This run uses the ASAP7 PDK with modified .lib files. The gates' delay, capacitance and power values were changed, so the results differ from those of the original ASAP7. The other PDK files (.lef, .gds, wire RC) are unchanged.

--- src/rtl/oai_mult_seq.sv ---
// Bit-serial sequencer for the 12-column OAI multiplier array: streams one activation bit per cycle
// (LSB first), popcounts ~e and shift-accumulates a dot product. Optional early exit: OAI_SEQ_SKIP_ZERO_EN.
module oai_mult_seq #(
  parameter int LANES = 12,
  parameter int ACT_W = 8,
  parameter int ACC_W = 12
) (
  input  logic                     clk,
  input  logic                     rst_n,
  input  logic                     in_valid,
  output logic                     in_ready,
  input  logic [LANES-1:0]         in_w,
  input  logic [LANES*ACT_W-1:0]   in_x,
  input  logic [1:0]               in_op,
  output logic [LANES-1:0]         mult_a,
  output logic [LANES-1:0]         mult_b,
  output logic                     mult_c,
  output logic                     mult_d,
  input  logic [LANES-1:0]         mult_e,
  output logic                     out_valid,
  input  logic                     out_ready,
  output logic [ACC_W-1:0]         out_sum,
  output logic                     busy
);

  localparam int POP_W = $clog2(LANES + 1);
  localparam int K_W   = (ACT_W > 1) ? $clog2(ACT_W) : 1;

  typedef enum logic [1:0] {S_IDLE, S_RUN, S_DONE} state_t;

  // Handshakes: a transfer happens on a rising edge where valid && ready are both high.
  // out_valid/out_sum stay stable until out_ready is seen; in_ready is high only in IDLE.
  state_t                   state_q;
  logic [K_W-1:0]           k_q;
  logic [ACC_W-1:0]         acc_q;
  logic [LANES*ACT_W-1:0]   x_q;
  logic [LANES-1:0]         mult_a_q, mult_b_q;
  logic                     mult_c_q, mult_d_q;
  logic                     in_ready_q, out_valid_q, busy_q;

  logic [K_W-1:0]           k_d;
  logic [ACC_W-1:0]         acc_d;
  logic [LANES-1:0]         inv_e;
  logic [POP_W-1:0]         pop;
  logic [LANES-1:0]         next_b, first_b;
  logic                     last;
  logic [ACT_W-1:0]         x_lane [LANES];

  for (genvar g = 0; g < LANES; g++) begin : g_lane
    assign x_lane[g] = x_q[g*ACT_W +: ACT_W];
  end

  assign inv_e = ~mult_e;
  assign k_d   = k_q + K_W'(1);

  always_comb begin
    pop     = '0;
    next_b  = '0;
    first_b = '0;
    for (int j = 0; j < LANES; j++) begin
      pop        = pop + POP_W'(inv_e[j]);
      next_b[j]  = x_lane[j][k_d];
      first_b[j] = in_x[j*ACT_W];
    end
    acc_d = acc_q + (ACC_W'(pop) << k_q);
    last  = (k_q == K_W'(ACT_W - 1));
`ifdef OAI_SEQ_SKIP_ZERO_EN
    // Ops with d=0 (00, 10) contribute nothing once every remaining activation bit is zero.
    begin
      logic hi_zero;
      hi_zero = 1'b1;
      for (int j = 0; j < LANES; j++) begin
        if (((x_lane[j] >> k_q) >> 1) != '0) hi_zero = 1'b0;
      end
      if (hi_zero && !mult_d_q) last = 1'b1;
    end
`endif
  end

  always_ff @(posedge clk or negedge rst_n) begin
    if (!rst_n) begin
      state_q     <= S_IDLE;
      k_q         <= '0;
      acc_q       <= '0;
      x_q         <= '0;
      mult_a_q    <= '0;
      mult_b_q    <= '0;
      mult_c_q    <= 1'b1;
      mult_d_q    <= 1'b1;
      in_ready_q  <= 1'b1;
      out_valid_q <= 1'b0;
      busy_q      <= 1'b0;
    end else begin
      case (state_q)
        S_IDLE: begin
          if (in_valid) begin
            state_q    <= S_RUN;
            k_q        <= '0;
            acc_q      <= '0;
            x_q        <= in_x;
            mult_a_q   <= in_w;
            mult_b_q   <= first_b;
            mult_c_q   <= in_op[1];
            mult_d_q   <= in_op[0];
            in_ready_q <= 1'b0;
            busy_q     <= 1'b1;
          end
        end
        S_RUN: begin
          acc_q <= acc_d;
          if (last) begin
            // Park the array at e=0 while the result waits.
            state_q     <= S_DONE;
            mult_a_q    <= '0;
            mult_b_q    <= '0;
            mult_c_q    <= 1'b1;
            mult_d_q    <= 1'b1;
            out_valid_q <= 1'b1;
          end else begin
            k_q      <= k_d;
            mult_b_q <= next_b;
          end
        end
        S_DONE: begin
          if (out_ready) begin
            state_q     <= S_IDLE;
            out_valid_q <= 1'b0;
            busy_q      <= 1'b0;
            in_ready_q  <= 1'b1;
          end
        end
        default: state_q <= S_IDLE;
      endcase
    end
  end

  assign in_ready  = in_ready_q;
  assign out_valid = out_valid_q;
  assign out_sum   = acc_q;
  assign busy      = busy_q;
  assign mult_a    = mult_a_q;
  assign mult_b    = mult_b_q;
  assign mult_c    = mult_c_q;
  assign mult_d    = mult_d_q;

endmodule

--- config.mk ---
export PLATFORM = asap7
export DESIGN_NAME = oai_mult_seq
export DESIGN_NICKNAME = d
export VERILOG_FILES = /design/src/rtl/oai_mult_seq.sv
export SDC_FILE = /design/constraint.sdc
export NUM_CORES = 1
export LEC_CHECK = 0
export ABC_AREA = 1
export BUFFER_PORTS_ARGS = -buffer_cell BUFx2_ASAP7_75t_R
export CAP_MARGIN = 20
export CELL_PAD_IN_SITES_DETAIL_PLACEMENT = 0
export CELL_PAD_IN_SITES_GLOBAL_PLACEMENT = 1
export CORE_ASPECT_RATIO = 1.4
export CORE_MARGIN = 1.5
export CORE_UTILIZATION = 48
export CORNER = WC
export DETAILED_ROUTE_END_ITERATION = 12
export PLACE_DENSITY_LB_ADDON = 0.1
export SLEW_MARGIN = 5
export SYNTH_ARGS = -nofsm -noshare
export SYNTH_HDL_FRONTEND = slang
export SYNTH_SLANG_ARGS = --single-unit
export WC_NLDM_LIB_FILES = /design/modified/asap7sc7p5t_AO_RVT_SS_nldm_211120.lib /design/modified/asap7sc7p5t_INVBUF_RVT_SS_nldm_220122.lib /design/modified/asap7sc7p5t_OA_RVT_SS_nldm_211120.lib /design/modified/asap7sc7p5t_SIMPLE_RVT_SS_nldm_211120.lib /design/modified/asap7sc7p5t_SEQ_RVT_SS_nldm_220123.lib
--- constraint.sdc ---
# times in ps, capacitances in fF
create_clock -name clk -period 1665 [get_ports clk]
set_input_delay 333 -clock clk [delete_from_list [all_inputs] [get_ports clk]]
set_output_delay 333 -clock clk [all_outputs]
set_load 10 [all_outputs]
--- asap7_excerpts/config.mk ---
# Some lines of asap7/config.mk
# A value set with ?= is a default, which the design's own settings replace.
export DONT_USE_CELLS          = *x1p*_ASAP7* *xp*_ASAP7*
export DONT_USE_CELLS          += SDF* ICG*
export MIN_ROUTING_LAYER       ?= M2
export MIN_CLK_ROUTING_LAYER   ?= M4
export MAX_ROUTING_LAYER       ?= M7
--- asap7_excerpts/tech.lef ---
# Some lines of asap7/lef/asap7_tech_1x_201209.lef
LAYER M1
  TYPE ROUTING ;
  DIRECTION VERTICAL ;
  PITCH 0.036 ;
  WIDTH 0.018 ;
END M1
LAYER M2
  TYPE ROUTING ;
  DIRECTION HORIZONTAL ;
  WIDTH 0.018 ;
  PITCH 0.045 0.036 ;
END M2
LAYER M3
  TYPE ROUTING ;
  DIRECTION VERTICAL ;
  PITCH 0.036 ;
  WIDTH 0.018 ;
END M3
LAYER M4
  TYPE ROUTING ;
  DIRECTION HORIZONTAL ;
  PITCH 0.048 ;
  WIDTH 0.024 ;
END M4
LAYER M5
  TYPE ROUTING ;
  DIRECTION VERTICAL ;
  PITCH 0.048 ;
  WIDTH 0.024 ;
END M5
LAYER M6
  TYPE ROUTING ;
  DIRECTION HORIZONTAL ;
  PITCH 0.064 ;
  WIDTH 0.032 ;
END M6
LAYER M7
  TYPE ROUTING ;
  DIRECTION VERTICAL ;
  PITCH 0.064 ;
  WIDTH 0.032 ;
  TYPE ROUTING ;
  DIRECTION VERTICAL ;
END M7
# Some lines of asap7/lef/asap7sc7p5t_28_R_1x_220121a.lef
SITE asap7sc7p5t
  CLASS CORE ;
  SIZE 0.054 BY 0.270 ;
END asap7sc7p5t
--- asap7_excerpts/setRC.tcl ---
# Some lines of asap7/setRC.tcl
# kohm/um and fF/um, for estimates until the routed wires are extracted.
set_layer_rc -layer M2 -resistance 4.62311E-02 -capacitance 1.84542E-01
set_layer_rc -layer M3 -resistance 3.63251E-02 -capacitance 1.53955E-01
set_layer_rc -layer M4 -resistance 2.03083E-02 -capacitance 1.89434E-01
set_layer_rc -layer M5 -resistance 1.93005E-02 -capacitance 1.71593E-01
set_layer_rc -layer M6 -resistance 1.18619E-02 -capacitance 1.76146E-01
set_layer_rc -layer M7 -resistance 1.25311E-02 -capacitance 1.47030E-01
set_wire_rc -signal -resistance 3.23151E-02 -capacitance 1.73323E-01
set_wire_rc -clock -resistance 5.13971E-02 -capacitance 1.44549E-01
--- asap7_excerpts/modified/cells.lib ---
/* modified .lib (not the original values) */
/* An excerpt, not the whole library; the values are the modified ones that the flow read. It holds,
   for a selection of cell families, the type with the most instances after synthesis of the first
   run. Some cells of the worst setup path after synthesis of the first run are included. Some of
   that path's arcs have their delay table, with only the index points near the path's slews and
   loads. Further tables are examples, with their first few index points only. Units and nominal
   conditions, the same in each file, are given once. Other cells, attributes and tables are
   omitted. */
/* /design/modified/asap7sc7p5t_AO_RVT_SS_nldm_211120.lib (modified) */
library (asap7sc7p5t_AO_RVT_SS_nldm_211120) {
  delay_model : table_lookup;
  capacitive_load_unit (1,ff);
  leakage_power_unit : "1pW";
  time_unit : "1ps";
  voltage_unit : "1V";
  nom_voltage : 0.63;
  lu_table_template (delay_template_7x7_x1) {
    variable_1 : input_net_transition;
    variable_2 : total_output_net_capacitance;
  }
  power_lut_template (power_template_7x7_x1) {
    variable_1 : input_transition_time;
    variable_2 : total_output_net_capacitance;
  }
  cell (AO21x1_ASAP7_75t_R) {
    area : 0.08748;
    leakage_power () {
      value : 2074.24;
    }
    pin (Y) {
      direction : output;
      function : "(A1 * A2) + (B)";
      internal_power () {
        related_pin : "B";
        when : "(!A1 * !A2)";
        rise_power (power_template_7x7_x1) {
          index_1 ("5, 10, 20");
          index_2 ("0.72, 1.44, 2.88");
          values ( \
            "0.0553202, 0.0571349, 0.0585218", \
            "0.0537177, 0.0556027, 0.0571206", \
            "0.0507715, 0.0524393, 0.0543278" \
          );
        }
      }
    }
    pin (A1) {
      direction : input;
      capacitance : 0.411605;
    }
    pin (A2) {
      direction : input;
      capacitance : 0.422602;
    }
    pin (B) {
      direction : input;
      capacitance : 0.423313;
    }
  }
  cell (AOI21x1_ASAP7_75t_R) {
    area : 0.11664;
    pin (Y) {
      direction : output;
      function : "(!A1 * !B) + (!A2 * !B)";
      timing () {
        related_pin : "A1";
        timing_sense : negative_unate;
        timing_type : combinational;
        cell_fall (delay_template_7x7_x1) {
          index_1 ("20, 40");
          index_2 ("1.44, 2.88");
          values ( \
            "21.796, 28.8382", \
            "28.6482, 36.8412" \
          );
        }
      }
    }
    pin (A1) {
      direction : input;
      capacitance : 0.82356;
    }
    pin (A2) {
      direction : input;
      capacitance : 0.708282;
    }
    pin (B) {
      direction : input;
      capacitance : 0.85308;
    }
  }
}
/* /design/modified/asap7sc7p5t_INVBUF_RVT_SS_nldm_220122.lib (modified) */
library (asap7sc7p5t_INVBUF_RVT_SS_nldm_211120) {
  lu_table_template (delay_template_7x7_x1) {
    variable_1 : input_net_transition;
    variable_2 : total_output_net_capacitance;
  }
  power_lut_template (power_template_7x7_x1) {
    variable_1 : input_transition_time;
    variable_2 : total_output_net_capacitance;
  }
  cell (BUFx2_ASAP7_75t_R) {
    area : 0.0729;
    leakage_power () {
      value : 1282.41;
    }
    pin (Y) {
      direction : output;
      function : "A";
      timing () {
        related_pin : "A";
        timing_sense : positive_unate;
        timing_type : combinational;
        cell_rise (delay_template_7x7_x1) {
          index_1 ("5, 10, 20");
          index_2 ("1.44, 2.88, 5.76");
          values ( \
            "28.8004, 35.0517, 46.4512", \
            "31.039, 37.3182, 48.6004", \
            "35.2785, 41.5011, 52.9111" \
          );
        }
      }
      internal_power () {
        related_pin : "A";
        rise_power (power_template_7x7_x1) {
          index_1 ("5, 10, 20");
          index_2 ("1.44, 2.88");
          values ( \
            "0.0972231, 0.101651", \
            "0.0958791, 0.100159", \
            "0.092922, 0.0965486" \
          );
        }
      }
    }
    pin (A) {
      direction : input;
      capacitance : 0.491305;
    }
  }
  cell (INVx1_ASAP7_75t_R) {
    area : 0.04374;
    leakage_power () {
      value : 728.373;
    }
    pin (Y) {
      direction : output;
      function : "!A";
      timing () {
        related_pin : "A";
        timing_sense : negative_unate;
        timing_type : combinational;
        cell_rise (delay_template_7x7_x1) {
          index_1 ("40, 80");
          index_2 ("0.72, 1.44, 2.88");
          values ( \
            "14.3191, 19.0466, 26.2031", \
            "18.9782, 25.5611, 35.446" \
          );
        }
      }
    }
    pin (A) {
      direction : input;
      capacitance : 0.532465;
    }
  }
}
/* /design/modified/asap7sc7p5t_OA_RVT_SS_nldm_211120.lib (modified) */
library (asap7sc7p5t_OA_RVT_SS_nldm_211120) {
  lu_table_template (delay_template_7x7_x1) {
    variable_1 : input_net_transition;
    variable_2 : total_output_net_capacitance;
  }
  cell (OA21x2_ASAP7_75t_R) {
    area : 0.10206;
    leakage_power () {
      value : 2071.41;
    }
    pin (Y) {
      direction : output;
      function : "(A1 * B) + (A2 * B)";
      timing () {
        related_pin : "A1";
        timing_sense : positive_unate;
        timing_type : combinational;
        cell_rise (delay_template_7x7_x1) {
          index_1 ("5, 10");
          index_2 ("1.44, 2.88, 5.76");
          values ( \
            "37.7466, 44.9994, 57.6583", \
            "39.6605, 46.9233, 59.5862" \
          );
        }
      }
    }
    pin (A1) {
      direction : input;
      capacitance : 0.436054;
    }
    pin (A2) {
      direction : input;
      capacitance : 0.461485;
    }
    pin (B) {
      direction : input;
      capacitance : 0.451867;
    }
  }
}
/* /design/modified/asap7sc7p5t_SIMPLE_RVT_SS_nldm_211120.lib (modified) */
library (asap7sc7p5t_SIMPLE_RVT_SS_nldm_211120) {
  lu_table_template (delay_template_7x7_x1) {
    variable_1 : input_net_transition;
    variable_2 : total_output_net_capacitance;
  }
  cell (AND2x2_ASAP7_75t_R) {
    area : 0.08748;
    leakage_power () {
      value : 2348.8;
    }
    pin (Y) {
      direction : output;
      function : "(A * B)";
      timing () {
        related_pin : "A";
        timing_sense : positive_unate;
        timing_type : combinational;
        cell_rise (delay_template_7x7_x1) {
          index_1 ("10, 20, 40");
          index_2 ("1.44, 2.88");
          values ( \
            "21.1291, 25.1605", \
            "22.9913, 27.0101", \
            "26.448, 30.4168" \
          );
        }
      }
    }
    pin (A) {
      direction : input;
      capacitance : 0.353522;
    }
    pin (B) {
      direction : input;
      capacitance : 0.387407;
    }
  }
  cell (FAx1_ASAP7_75t_R) {
    area : 0.20412;
    leakage_power () {
      value : 3535.11;
    }
    pin (CON) {
      direction : output;
      function : "(!A * !B) + (!A * !CI) + (!B * !CI)";
    }
    pin (SN) {
      direction : output;
      function : "(A * B * !CI) + (A * !B * CI) + (!A * B * CI) + (!A * !B * !CI)";
      timing () {
        related_pin : "B";
        timing_sense : non_unate;
        timing_type : combinational;
        cell_fall (delay_template_7x7_x1) {
          index_1 ("5, 10");
          index_2 ("1.44, 2.88");
          values ( \
            "74.7774, 115.921", \
            "75.8357, 117.126" \
          );
        }
      }
    }
    pin (A) {
      direction : input;
      capacitance : 1.64779;
    }
    pin (B) {
      direction : input;
      capacitance : 1.80297;
    }
    pin (CI) {
      direction : input;
      capacitance : 1.36818;
    }
  }
  cell (NAND2x1_ASAP7_75t_R) {
    area : 0.08748;
    leakage_power () {
      value : 1111.69;
    }
    pin (Y) {
      direction : output;
      function : "(!A) + (!B)";
      timing () {
        related_pin : "A";
        timing_sense : negative_unate;
        timing_type : combinational;
        cell_rise (delay_template_7x7_x1) {
          index_1 ("10, 20, 40");
          index_2 ("0.72, 1.44, 2.88");
          values ( \
            "12.3983, 15.9709, 22.9349", \
            "15.0384, 18.5894, 25.5536", \
            "20.015, 24.0817, 31.1669" \
          );
        }
      }
    }
    pin (A) {
      direction : input;
      capacitance : 0.91565;
    }
    pin (B) {
      direction : input;
      capacitance : 0.9152;
    }
  }
  cell (NOR2x1_ASAP7_75t_R) {
    area : 0.08748;
    leakage_power () {
      value : 1082.02;
    }
    pin (Y) {
      direction : output;
      function : "(!A * !B)";
      timing () {
        related_pin : "A";
        timing_sense : negative_unate;
        timing_type : combinational;
        cell_rise (delay_template_7x7_x1) {
          index_1 ("5, 10");
          index_2 ("0.72, 1.44, 2.88");
          values ( \
            "17.9887, 23.9873, 35.8536", \
            "20.0941, 26.1372, 38.0523" \
          );
        }
      }
    }
    pin (A) {
      direction : input;
      capacitance : 0.864989;
    }
    pin (B) {
      direction : input;
      capacitance : 0.879202;
    }
  }
  cell (OR3x1_ASAP7_75t_R) {
    area : 0.08748;
    leakage_power () {
      value : 1225.77;
    }
    pin (Y) {
      direction : output;
      function : "(A) + (B) + (C)";
      timing () {
        related_pin : "A";
        timing_sense : positive_unate;
        timing_type : combinational;
        cell_rise (delay_template_7x7_x1) {
          index_1 ("5, 10");
          index_2 ("0.72, 1.44");
          values ( \
            "16.1707, 20.2673", \
            "17.6366, 21.7534" \
          );
        }
      }
    }
    pin (A) {
      direction : input;
      capacitance : 0.620572;
    }
    pin (B) {
      direction : input;
      capacitance : 0.57732;
    }
    pin (C) {
      direction : input;
      capacitance : 0.577909;
    }
  }
  cell (TIEHIx1_ASAP7_75t_R) {
    area : 0.04374;
    leakage_power () {
      value : 1.04952;
    }
    pin (H) {
      direction : output;
      function : "1";
    }
  }
  cell (XOR2x1_ASAP7_75t_R) {
    area : 0.17496;
    leakage_power () {
      value : 2102.59;
    }
    pin (Y) {
      direction : output;
      function : "(A * !B) + (!A * B)";
      timing () {
        related_pin : "A";
        timing_sense : positive_unate;
        timing_type : combinational;
        when : "!B";
        cell_rise (delay_template_7x7_x1) {
          index_1 ("5, 10");
          index_2 ("0.72, 1.44, 2.88");
          values ( \
            "25.7631, 30.984, 40.9466", \
            "27.6299, 32.8485, 42.8057" \
          );
        }
      }
    }
    pin (A) {
      direction : input;
      capacitance : 1.50611;
    }
    pin (B) {
      direction : input;
      capacitance : 1.51434;
    }
  }
}
/* /design/modified/asap7sc7p5t_SEQ_RVT_SS_nldm_220123.lib (modified) */
library (asap7sc7p5t_SEQ_RVT_SS_nldm_220123) {
  lu_table_template (delay_template_7x7) {
    variable_1 : input_net_transition;
    variable_2 : total_output_net_capacitance;
  }
  power_lut_template (passive_power_template_7x1) {
    variable_1 : input_transition_time;
  }
  cell (DFFASRHQNx1_ASAP7_75t_R) {
    area : 0.37908;
    leakage_power () {
      value : 3523.86;
    }
    pin (QN) {
      direction : output;
      function : "IQN";
      timing () {
        related_pin : "CLK";
        timing_sense : non_unate;
        timing_type : rising_edge;
        cell_rise (delay_template_7x7) {
          index_1 ("5, 10");
          index_2 ("0.72, 1.44, 2.88");
          values ( \
            "73.9029, 81.8711, 95.0839", \
            "75.708, 83.6906, 96.8997" \
          );
        }
      }
    }
    pin (CLK) {
      direction : input;
      capacitance : 0.390584;
      internal_power () {
        when : "(!D * !RESETN * !SETN * !QN)";
        rise_power (passive_power_template_7x1) {
          index_1 ("5, 10, 20");
          values ( \
            "0.131606, 0.130632, 0.129088" \
          );
        }
      }
    }
    pin (D) {
      direction : input;
      capacitance : 0.47503;
    }
    pin (RESETN) {
      direction : input;
      capacitance : 0.633622;
    }
    pin (SETN) {
      direction : input;
      capacitance : 0.923769;
    }
    ff (IQN,IQNN) {
      clear : "!SETN";
      clocked_on : "CLK";
      next_state : "!D";
      preset : "!RESETN";
    }
  }
}
# results with the modified .lib
======== Yosys cells after proc, flatten, opt, wreduce, memory -nomap -nowiden ========
Cells that the tools add are included.
W data, S select, Z words.
storage, ports and cells
  bits in registers ....................... 142
  input port bits ......................... 126
operators by class
  mux-type cells .......................... 51
  eq/ne operators ......................... 7
  reduce and logical (&&, ||, !) cells .... 11
  shift operators ......................... 1
  magnitude comparators ................... 1
  bitwise operators ....................... 1
  add/subtract/negate cells ............... 13
operator list
  operator               number
  $pmux W12 S2           3
  $mux W12               5
  $bmux W1 S3            12
  $add A4 B1 Y4          8
  $mux W1                19
  $reduce_and A3 Y1      5
  $add A12 B12 Y12       1
  $not A12 Y12           1
  $shl A4 B3 Y12         1
  $pmux W1 S2            5
  $ne A2 B2 Y1 const B   4
  $mux W2                3
  $mux W3                2
  $pmux W2 S3            1
  $pmux W3 S2            1
  $reduce_bool A2 Y1     3
  $add A3 B1 Y4          1
  $lt A3 B4 Y1 const B   1
  $reduce_and A2 Y1      2
  $add A2 B1 Y3          1
  $add A3 B1 Y3 const B  1
  $eq A3 B3 Y1 const B   1
  $add A1 B1 Y2          1
  $eq A2 B1 Y1 const B   1
  other kinds (2)        2

======== Depth between registers and ports, before layout ========
Gate-level depths: netlist of the first run.
  word-level depth ........................ 15
  mapped depth ............................ 25
  mapped depth without buffers ............ 25

======== Worst setup path before layout of the first run ========
OpenSTA, ideal clock, no wires.
  path kind ............................... in2reg
  start point ............................. input mult_e[7]
  end point ............................... register acc_q[8], in the netlist out_sum[8]
  buffers on the path ..................... 0
  slack ................................... 493.8 ps
  arrival ................................. 1137.5 ps
  required time ........................... 1631.3 ps
  stages on the path ...................... 24
  library setup time ...................... 33.7 ps
  path through ............................ FAx1 > FAx1 > FAx1 > FAx1 > INVx1 > AND2x2 > INVx1 > FAx1 > INVx1 > NAND2x1 > AND3x1 > NAND2x1 > INVx1 > FAx1 > INVx1 > NAND2x1 > AOI21x1 > NAND2x1 > NAND2x2 > NAND2x1 > NAND2x1 > NAND2x1 > NAND3x1 > NAND2x1
between the ends
  word-level cells in the longest chain between the ends .. 9
RTL lines
  element                     RTL line  source
  start: declaration          19        input logic [LANES-1:0] mult_e,
  $not A12 Y12                53        assign inv_e = ~mult_e;
  $add A4 B1 Y4 (5 in a row)  61        pop = pop + POP_W'(inv_e[j]);
  $shl A4 B3 Y12              65        acc_d = acc_q + (ACC_W'(pop) << k_q);
  $add A12 B12 Y12            65
  $pmux W12 S2                94        case (state_q)
  end signal: assignment      84        acc_q <= '0;
  end signal: assignment      99        acc_q <= '0;
  end signal: assignment      110       acc_q <= acc_d;
  end: declaration            35        logic [ACC_W-1:0] acc_q;
Every way passes these cells.
A chain may end at the register's enable or synchronous reset.

======== Worst setup path after layout of the first run ========
Ends and elaborated chain as after synthesis.

======== The excerpt's cells in the synthesized netlist of the first run ========
instances and area
  cell type                      number  area of all instances (µm²)
  BUFx2                          132     9.623
  DFFASRHQNx1                    131     49.659
  AO21x1                         100     8.748
  NAND2x1                        88      7.698
  INVx1                          88      3.849
  NOR2x1                         68      5.949
  OA21x2                         29      2.960
  AND2x2                         24      2.100
  AOI21x1                        17      1.983
  FAx1                           8       1.633
  OR3x1                          3       0.262
  XOR2x1                         2       0.350
  TIEHIx1                        1       0.044
  types not in the excerpt (22)  158     20.951
  all cells                      849     115.809

======== Cell delays on the worst setup path before layout of the first run ========
OpenSTA, ideal clock, no wires.
launch
  path kind ............................... in2reg
  arrival at the input port ............... 333.0 ps
arc by arc
  cell type         timing arc  transitions  slew at the input (ps)  fanout  output load (fF)  cell delay (ps)  arrival at the output (ps)
  FAx1              B->SN       rise->fall   0.0                     1       1.80              84.1             417.1
  FAx1              B->CON      fall->rise   62.5                    1       1.36              53.4             470.5
  FAx1              CON->SN     rise->fall   73.1                    1       1.37              35.7             506.1
  FAx1              CI->SN      fall->fall   60.9                    1       1.37              86.5             592.7
  FAx1              CI->CON     fall->rise   61.5                    2       2.56              64.8             657.4
  FAx1              CON->SN     rise->fall   101.4                   2       1.44              41.5             699.0
  INVx1             A->Y        fall->rise   63.4                    1       0.35              14.1             713.1
  AND2x2            A->Y        rise->rise   17.0                    2       1.72              23.2             736.3
  INVx1             A->Y        rise->fall   14.5                    2       2.19              13.4             749.7
  FAx1              CI->CON     fall->rise   17.7                    2       2.72              54.0             803.7
  FAx1              CON->SN     rise->fall   105.8                   1       0.53              30.9             834.6
  INVx1             A->Y        fall->rise   44.7                    2       1.83              21.8             856.4
  [... 3 more ...]  -           -            -                       -       -                 -                -
  INVx1             A->Y        rise->fall   31.3                    2       2.72              19.7             926.7
  FAx1              B->CON      fall->rise   23.5                    2       1.45              43.2             970.0
  INVx1             A->Y        rise->fall   79.3                    1       0.88              18.4             988.4
  NAND2x1           A->Y        fall->rise   19.5                    2       1.16              17.1             1005.5
  AOI21x1           A1->Y       rise->fall   20.8                    2       2.40              26.8             1032.3
  NAND2x1           B->Y        fall->rise   35.3                    1       1.89              22.8             1055.1
  NAND2x2           B->Y        rise->fall   27.7                    4       2.96              14.6             1069.7
  NAND2x1           B->Y        fall->rise   16.6                    2       2.11              18.9             1088.6
  NAND2x1           B->Y        rise->fall   30.0                    1       0.92              12.4             1101.1
  NAND2x1           B->Y        fall->rise   13.5                    1       1.19              13.6             1114.7
  NAND3x1           A->Y        rise->fall   20.5                    1       0.92              11.3             1126.0
  NAND2x1           B->Y        fall->rise   19.0                    1       0.48              11.5             1137.5
at the end point
  arrival ................................. 1137.5 ps
  required time ........................... 1631.3 ps
  slack ................................... 493.8 ps

# results with the modified .lib
==> results.sh, run 1 <==
export IMPL_required_ps=1772
export IMPL_rsz0062_at_grt="no"
export IMPL_drv_slew=0
export IMPL_synthCells=849
export IMPL_synth_commonest_cells="BUFx2 (132), DFFASRHQNx1 (131), AO21x1 (100)"
export IMPL_cp_slowest_cell="FAx1"
export IMPL_r2r_end="out_sum[11]$_DFFE_PN0P_"
export IMPL_dieWidth_um=16.1
export IMPL_cpPeakStageDelay_ps=185
export IMPL_crit_buf_inv=6
export IMPL_track_usage=0.0932
export IMPL_cts_sinks=131
export IMPL_start_util=0.490
export IMPL_arrival_ps=1327
export IMPL_ys_ff_latch=131
export IMPL_drive_gt1_frac=0.276
export IMPL_clockRootBuffer="BUFx4"
export IMPL_powerDensity_nw_per_um2=3050
export IMPL_cts_resized=0
export IMPL_wirelength_um=2630
export IMPL_core_sq_um=236
export IMPL_nNetsFinal=1167
export IMPL_clockBufferDepth=2
export IMPL_via_count=7826
export IMPL_vdd_ir_drop_max_v=0.000745
export IMPL_first_global_vias=7508
export IMPL_gp_congestion=0.600
export IMPL_synth_area_leaders="DFFASRHQNx1 (43%), BUFx2 (8.3%), AO21x1 (7.6%), NAND2x1 (6.6%), NOR2x1 (5.1%)"
export IMPL_vias_per_cell=6.64
export IMPL_die_area_sq_um=345
export IMPL_post_cts_setup_buffers=0
export IMPL_drc=0
export IMPL_routedWlPerCell_um=2.23
export IMPL_synth_compound_area_frac=0.209
export IMPL_avgSynthCellArea_sq_um=0.136
export IMPL_slew_headroom=0.155
export IMPL_fillers=1327
export IMPL_clock_latency_ps=149
export IMPL_synth_fa_ha_area_frac=0.0152
export IMPL_netlist_top_cell_by_area="DFFASRHQNx1"
export IMPL_grt_max_degree=96
export IMPL_htreeDepth=4
export IMPL_synthArstFlopShare=1.00
export IMPL_portBuffers=166
export IMPL_worstHoldStart="mult_c$_DFFE_PN1P_"
export IMPL_path_common_cell="NAND2x1"
export IMPL_crit_type="in2reg"
export IMPL_ys_warn_count=1
export IMPL_crit_path_start_kind="input pin"
export IMPL_fmax_mhz=820
export IMPL_synth_ff_type="DFFASRHQNx1"
export IMPL_yosysMostFrequentCell="BUFx2"
export IMPL_synth_cell_type_count=35
export IMPL_dp_hpwl_um=1950
export IMPL_setup_worst_path_end_class="flip-flop"
export IMPL_hold_depth=1
export IMPL_synth_top_area_share=0.429
export IMPL_n_antenna_cell=0
export IMPL_setup_viol=0
export IMPL_ys_seq_area_frac=0.429
export IMPL_synth_cell_area_sq_um=116
export IMPL_status="finished clean"
export IMPL_cp_max_fo=5
export IMPL_syn_to_final_growth_pct=15.1
export IMPL_synth_xor_area_frac=0.00592
export IMPL_min_delay_path_class="reg2reg"
export IMPL_drv_cap=0
export IMPL_rr_startpoint="k_q[0]$_DFFE_PN0P_"
export IMPL_min_to="mult_c$_DFFE_PN1P_"
export IMPL_gr_total_overflow=0
export IMPL_cpLargestDelayFamily="adder cells"
export IMPL_finalNonFillerCells=1178
export IMPL_leakage_nw=1070
export IMPL_post_route_period_util=0.733
export IMPL_io_pin_count=167
export IMPL_rrSetupSlack_ps=1073
export IMPL_num_rows=67
export IMPL_seq_area_sq_um=49.7
export IMPL_cts_hold_buf=0
export IMPL_grt_pass1_wl_um=4000
export IMPL_synth_comb_area_leader="simple AND/OR/NAND/NOR gates"
export IMPL_ff2ff_path_depth=14
export IMPL_fin_tns_setup_ps=0
export IMPL_post_route_min_period_ps=1220
export IMPL_cts_reportedPaths_clkPinSlew_ps=25
export IMPL_die_h_um=21.4
export IMPL_cts_tree="done"
export IMPL_worstMarginPinSlew_ps=271
export IMPL_finalHoldViolations=0
export IMPL_cts_inserted_buffers=17
export IMPL_multiInputGateArea_sq_um=51.7
export IMPL_post_place_cells=1148
export IMPL_first_pass_iters=4
export IMPL_first_iter_violations=206
export IMPL_drtAntennaViolNets=0
export IMPL_fin_worst_skew_ps=9.13
export IMPL_yosys_area_share_simple=0.217
==> worst register-to-register path: stages, from the launching register on <==
cell         delay, ps
DFFASRHQNx1        135
INVx1               99
AND2x2              69
NAND2x1             23
NAND2x1             21
NAND2x1             19
OR2x2               35
AOI21x1             30
AOI21x1             25
NAND2x1             24
NAND2x1             14
NAND2x1             22
NAND2x1             15
NAND2x1             13
AND2x4              19
==> cell type report <==
cell class | count | area share
Clock buffer | 29 | 0.0388
Inverter | 91 | 0.0304
Clock inverter | 1 | 0.000657
Tap cell | 134 | 0.0293
Multi-Input combinational cell | 488 | 0.388
Timing Repair Buffer | 173 | 0.0968
Sequential cell | 131 | 0.373
Tie cell | 131 | 0.0430
==> state kept, by name, summed over array words and instances (netlist names) <==
signal / count
busy: 1
in_ready: 1
k_q: 3
mult_a: 12
mult_b: 12
mult_c: 1
mult_d: 1
out_sum: 12
out_valid: 1
state_q: 2
x_q: 85
==> worst max path at each step <==
stage | start | to | cells past startpoint | slack, ps
final | mult_e[7] | out_sum[8]$_DFFE_PN0P_ | 25 | 445
after global routing | mult_e[7] | out_sum[8]$_DFFE_PN0P_ | 25 | 401
after CTS | mult_e[7] | out_sum[8]$_DFFE_PN0P_ | 25 | 443
after detailed placement | mult_e[7] | out_sum[8]$_DFFE_PN0P_ | 25 | 296
after global placement | mult_e[7] | out_sum[8]$_DFFE_PN0P_ | 25 | 310
after floorplan | mult_e[7] | out_sum[8]$_DFFE_PN0P_ | 24 | 494
==> layout by cell type, fill, tap and decap left out <==
cell type and count:
BUFx2 169, DFFASRHQNx1 131, TIEHIx1 131, AO21x1 100, INVx1 88, NAND2x1 88, NOR2x1 68, OA21x2 29
NAND3x1 28, AND2x2 24, AND3x1 23, BUFx10 20, AO32x1 19, AO221x1 17, AOI21x1 17, AOI22x1 16
NAND2x2 10, OA22x2 9, FAx1 8, AO22x1 6, OAI21x1 6, BUFx3 5, AND2x4 4, BUFx8 4
OR3x1 3, OAI22x1 3, BUFx6f 3, INVx2 2, INVx4 2, OR2x2 2, XOR2x1 2, XOR2x2 1
AOI221x1 1, NAND3x2 1, MAJx2 1, AND3x2 1, XNOR2x1 1, BUFx4 1
==> report_power, final <==
group          switching [mW]  leakage [nW]  total, mW  internal (mW)
Sequential             0.0219           271     0.0985         0.0763
Combinational           0.161           723      0.246         0.0847
Clock                  0.0257          71.8     0.0610         0.0352
==> stage by stage <==
stage          instance area [sq um]  worst slack (ps)  hold slack, ps   util  power, mW
6_report                         133               445            82.6  0.564      0.406
3_5_place_dp                     128               296            82.6  0.541      0.346
2_1_floorplan                    121               494            78.9      -      0.331
4_1_cts                          133               443            82.6  0.564      0.408
5_1_grt                          133               401            87.0  0.564      0.425
3_3_place_gp                     128               310            81.2  0.541      0.345
==> layer usage <==
metal	global-route usage	routed length [um]	vias to the layer above
M7	0	0	-
M6	0	0	0
M5	0.0449	181	0
M4	0.0318	242	131
M3	0.193	1310	467
M2	0.186	895	4300
M1	-	-	2928
==> logic make-up (layout without fill, tap and decap cells) <==
family | Yosys count | after routing
AOI/OAI and AO/OA | 223 | 223
DFF | 131 | 131
buffers and inverters | 229 | 294
other | 1 | 131
adders and majority gates | 9 | 9
and+or+nand+nor | 252 | 252
xor gates and xnor gates | 4 | 4
Power figures use the tool's default switching activity.
==> run 2, diff against run 1 <==
--- a/config.mk
+++ b/config.mk
@@ -5,14 +5,14 @@
 export SDC_FILE = /design/constraint.sdc
 export NUM_CORES = 1
 export LEC_CHECK = 0
-export ABC_AREA = 1
+export ABC_AREA = 0
 export BUFFER_PORTS_ARGS = -buffer_cell BUFx2_ASAP7_75t_R
 export CAP_MARGIN = 20
 export CELL_PAD_IN_SITES_DETAIL_PLACEMENT = 0
 export CELL_PAD_IN_SITES_GLOBAL_PLACEMENT = 1
 export CORE_ASPECT_RATIO = 1.4
 export CORE_MARGIN = 1.5
-export CORE_UTILIZATION = 48
+export CORE_UTILIZATION = 41
 export CORNER = WC
 export DETAILED_ROUTE_END_ITERATION = 12
 export PLACE_DENSITY_LB_ADDON = 0.1
==> constraint.sdc (replaced) <==
# times in ps, capacitances in fF
create_clock -name clk -period 1090 [get_ports clk]
set_input_delay 218 -clock clk [delete_from_list [all_inputs] [get_ports clk]]
set_output_delay 218 -clock clk [all_outputs]
set_load 10 [all_outputs]
# results with the modified .lib
==> run 2 against run 1 <==
Effect of this change:
- the run now ends with setup timing unresolved
- utilization decreased by 7.1 points
- clock power increased by 60%
- die area is 16% higher
- critical endpoint is now out_sum[10]$_DFFE_PN0P_
==> results.sh, run 2 <==
export IMPL_vdd_ir_drop_max_v=0.00140
export IMPL_drtAntennaViolNets=0
export IMPL_required_ps=1198
export IMPL_drc=0
export IMPL_first_iter_violations=159
export IMPL_p_comb_frac=0.620
export IMPL_synth_ff_type="DFFASRHQNx1"
export IMPL_layout_setup_ws_ps=-88.3
export IMPL_syn_to_final_growth_pct=17.6
export IMPL_synth_area_leaders="DFFASRHQNx1 (42%), BUFx2 (9.4%), AO21x1 (8.8%), NOR2x1 (5.6%), AND2x2 (3.5%)"
export IMPL_slew_headroom=0.192
export IMPL_drv_cap=0
export IMPL_status="finished, violations left"
export IMPL_final_common_cell="BUFx2"
export IMPL_die_area_sq_um=400
export IMPL_rr_startpoint="k_q[0]$_DFFE_PN0P_"
export IMPL_first_global_vias=8016
export IMPL_synth_cell_area_sq_um=118
export IMPL_ys_ff_latch=131
export IMPL_die_h_um=23.1
export IMPL_fillers=1574
export IMPL_cpPeakStageDelay_ps=112
export IMPL_cp_max_fo=4
export IMPL_post_place_ws_ps=-297
export IMPL_ys_warn_count=1
export IMPL_drv_slew=0
export IMPL_cts_reportedPaths_clkPinSlew_ps=25
export IMPL_worst_hold_slack_ps=78.3
export IMPL_num_rows=73
export IMPL_min_delay_path_class="in2async"
export IMPL_cts_sinks=131
export IMPL_routedWlPerCell_um=2.26
export IMPL_yosysMostFrequentCell="BUFx2"
export IMPL_rrSetupSlack_ps=293
export IMPL_powerDensity_nw_per_um2=4800
export IMPL_post_place_cells=1208
export IMPL_dieWidth_um=17.3
export IMPL_gr_total_overflow=0
export IMPL_setup_worst_path_end_class="flip-flop"
export IMPL_portBuffers=166
export IMPL_start_util=0.419
export IMPL_mostFrequentLayoutCells="BUFx2 (161), DFFASRHQNx1 (131), TIEHIx1 (131)"
export IMPL_leakage_nw=1170
export IMPL_nNetsFinal=1221
export IMPL_p_sw_frac=0.482
export IMPL_dp_hpwl_um=2010
export IMPL_grt_max_degree=62
export IMPL_wl_m3_um=1370
export IMPL_post_route_min_period_ps=1178
export IMPL_netlist_top_cell_by_area="DFFASRHQNx1"
export IMPL_io_pin_count=167
export IMPL_ff2ff_path_depth=13
export IMPL_rsz0062_at_grt="yes"
export IMPL_path_cells="BUFx12f > FAx1 > FAx1 > FAx1 > FAx1 > NOR2x1 > INVx1 > FAx1 > OA21x2 > AND3x1 > FAx1 > OA21x2 > OA211x2 > OR3x1 > AO22x2 > AOI22x1 > AO32x1 > OR4x1 > AND5x1 > AO221x1"
export IMPL_seq_area_sq_um=49.7
export IMPL_worstMarginPinSlew_ps=259
export IMPL_crit_path_start_kind="input pin"
export IMPL_fmax_mhz=849
export IMPL_finalHoldViolations=0
export IMPL_cts_tree="done"
export IMPL_cts_inserted_buffers=17
export IMPL_cp_slowest_cell="FAx1"
export IMPL_avgSynthCellArea_sq_um=0.134
export IMPL_wl_m2_um=1000
export IMPL_synth_cell_type_count=42
export IMPL_htreeDepth=4
export IMPL_core_sq_um=282
export IMPL_internal_power_uw=344
export IMPL_wirelength_um=2820
export IMPL_clockBufferDepth=2
export IMPL_synth_top_area_share=0.421
export IMPL_net_switching_power_uw=321
export IMPL_path_common_cell="FAx1"
export IMPL_arrival_ps=1286
export IMPL_vias_per_cell=6.56
export IMPL_cts_hold_buf=0
export IMPL_wl_m4_um=280
export IMPL_finalNonFillerCells=1246
export IMPL_post_route_period_util=1.08
export IMPL_clockPowerShare=0.146
export IMPL_track_usage=0.0868
export IMPL_clock_latency_ps=150
export IMPL_via_count=8175
export IMPL_violations="setup timing"
export IMPL_largest_register="x_q"
export IMPL_crit_type="in2reg"
export IMPL_r2r_end="out_sum[10]$_DFFE_PN0P_"
export IMPL_drive_gt1_frac=0.344
export IMPL_setup_viol=9
export IMPL_p_total_uw=666
export IMPL_synth_commonest_cells="BUFx2 (153), DFFASRHQNx1 (131), AO21x1 (119)"
export IMPL_n_antenna_cell=0
export IMPL_synthArstFlopShare=1.00
export IMPL_largest_reg_flops=85
export IMPL_synthCells=882
export IMPL_clockRootBuffer="BUFx4"
export IMPL_p_seq_frac=0.234
export IMPL_gp_congestion=0.572
export IMPL_grt_pass1_wl_um=4320
export IMPL_fin_worst_skew_ps=8.21
export IMPL_first_pass_iters=4
export IMPL_multiInputGateArea_sq_um=52.8
export IMPL_ys_seq_area_frac=0.421
[run 2: worst max path at each step]
stage | slack (ps) | from | end | cells after the start
floorplan | -314 | mult_e[5] | out_sum[10]$_DFFE_PN0P_ | 21
finish | -88 | mult_e[7] | out_sum[10]$_DFFE_PN0P_ | 20
global route | -123 | mult_e[5] | out_sum[10]$_DFFE_PN0P_ | 20
CTS | -98 | mult_e[7] | out_sum[10]$_DFFE_PN0P_ | 20
detailed placement | -297 | mult_e[5] | out_sum[10]$_DFFE_PN0P_ | 20
global placement | -277 | mult_e[5] | out_sum[10]$_DFFE_PN0P_ | 20
[run 2: power by group through the flow]
stage	clock network, mW	registers [mW]	logic (mW)
CTS	0.0994	0.156	0.414
floorplan	0	0.146	0.381
global placement	0	0.158	0.407
detailed placement	0	0.158	0.409
global route	0.104	0.160	0.437
finish	0.0975	0.156	0.413
[run 2: layer usage]
layer  track usage  vias up  share of wire
M7               0        -              0
M3           0.175      403           0.49
M2           0.173     4543           0.36
M6               0        0              0
M5          0.0372        0          0.057
M4          0.0405      115          0.099
M1               -     3114              -
[run 2: kinds of logic (layout without fill, tap and decap cells)]
logic type | Yosys count | after routing | share of synthesized area
other | 1 | 131 | 0.000371
buffers and inverters | 243 | 331 | 0.132
DFF | 131 | 131 | 0.421
AOI/OAI and AO/OA | 264 | 264 | 0.244
adders and majority gates | 12 | 12 | 0.0183
xor gates and xnor gates | 14 | 14 | 0.0193
and+or+nand+nor | 217 | 217 | 0.165
[run 2: critical path: cells and delay by family]
kind            cells  cell delay [ps]
compound gates      7              355
fa+ha+maj           6              486
buf+inv             2               43
simple gates        5              182
[run 2: repair_timing]
| item | in CTS | in global routing |
|---|---|---|
| endpoints found under the setup margin | 9 | 9 |
| pin swaps | 18 | 10 |
| setup buffers | 4 | 2 |
| gates resized for setup | 15 | 2 |
[run 2: per-stage QoR]
stage | setup TNS [ps] | instance area [sq um] | util
2_1_floorplan | -1841 | 124 | -
3_3_place_gp | -2300 | 132 | 0.469
3_5_place_dp | -2483 | 132 | 0.469
4_1_cts | -589 | 139 | 0.492
5_1_grt | -796 | 139 | 0.492
6_report | -532 | 139 | 0.492
[run 2: layout make-up]
type | instances | share of cell area
Sequential cell | 131 | 0.358
Timing Repair Buffer | 217 | 0.125
Multi-Input combinational cell | 507 | 0.380
Tie cell | 131 | 0.0413
Clock buffer | 27 | 0.0367
Clock inverter | 5 | 0.00294
Tap cell | 146 | 0.0307
Inverter | 82 | 0.0259
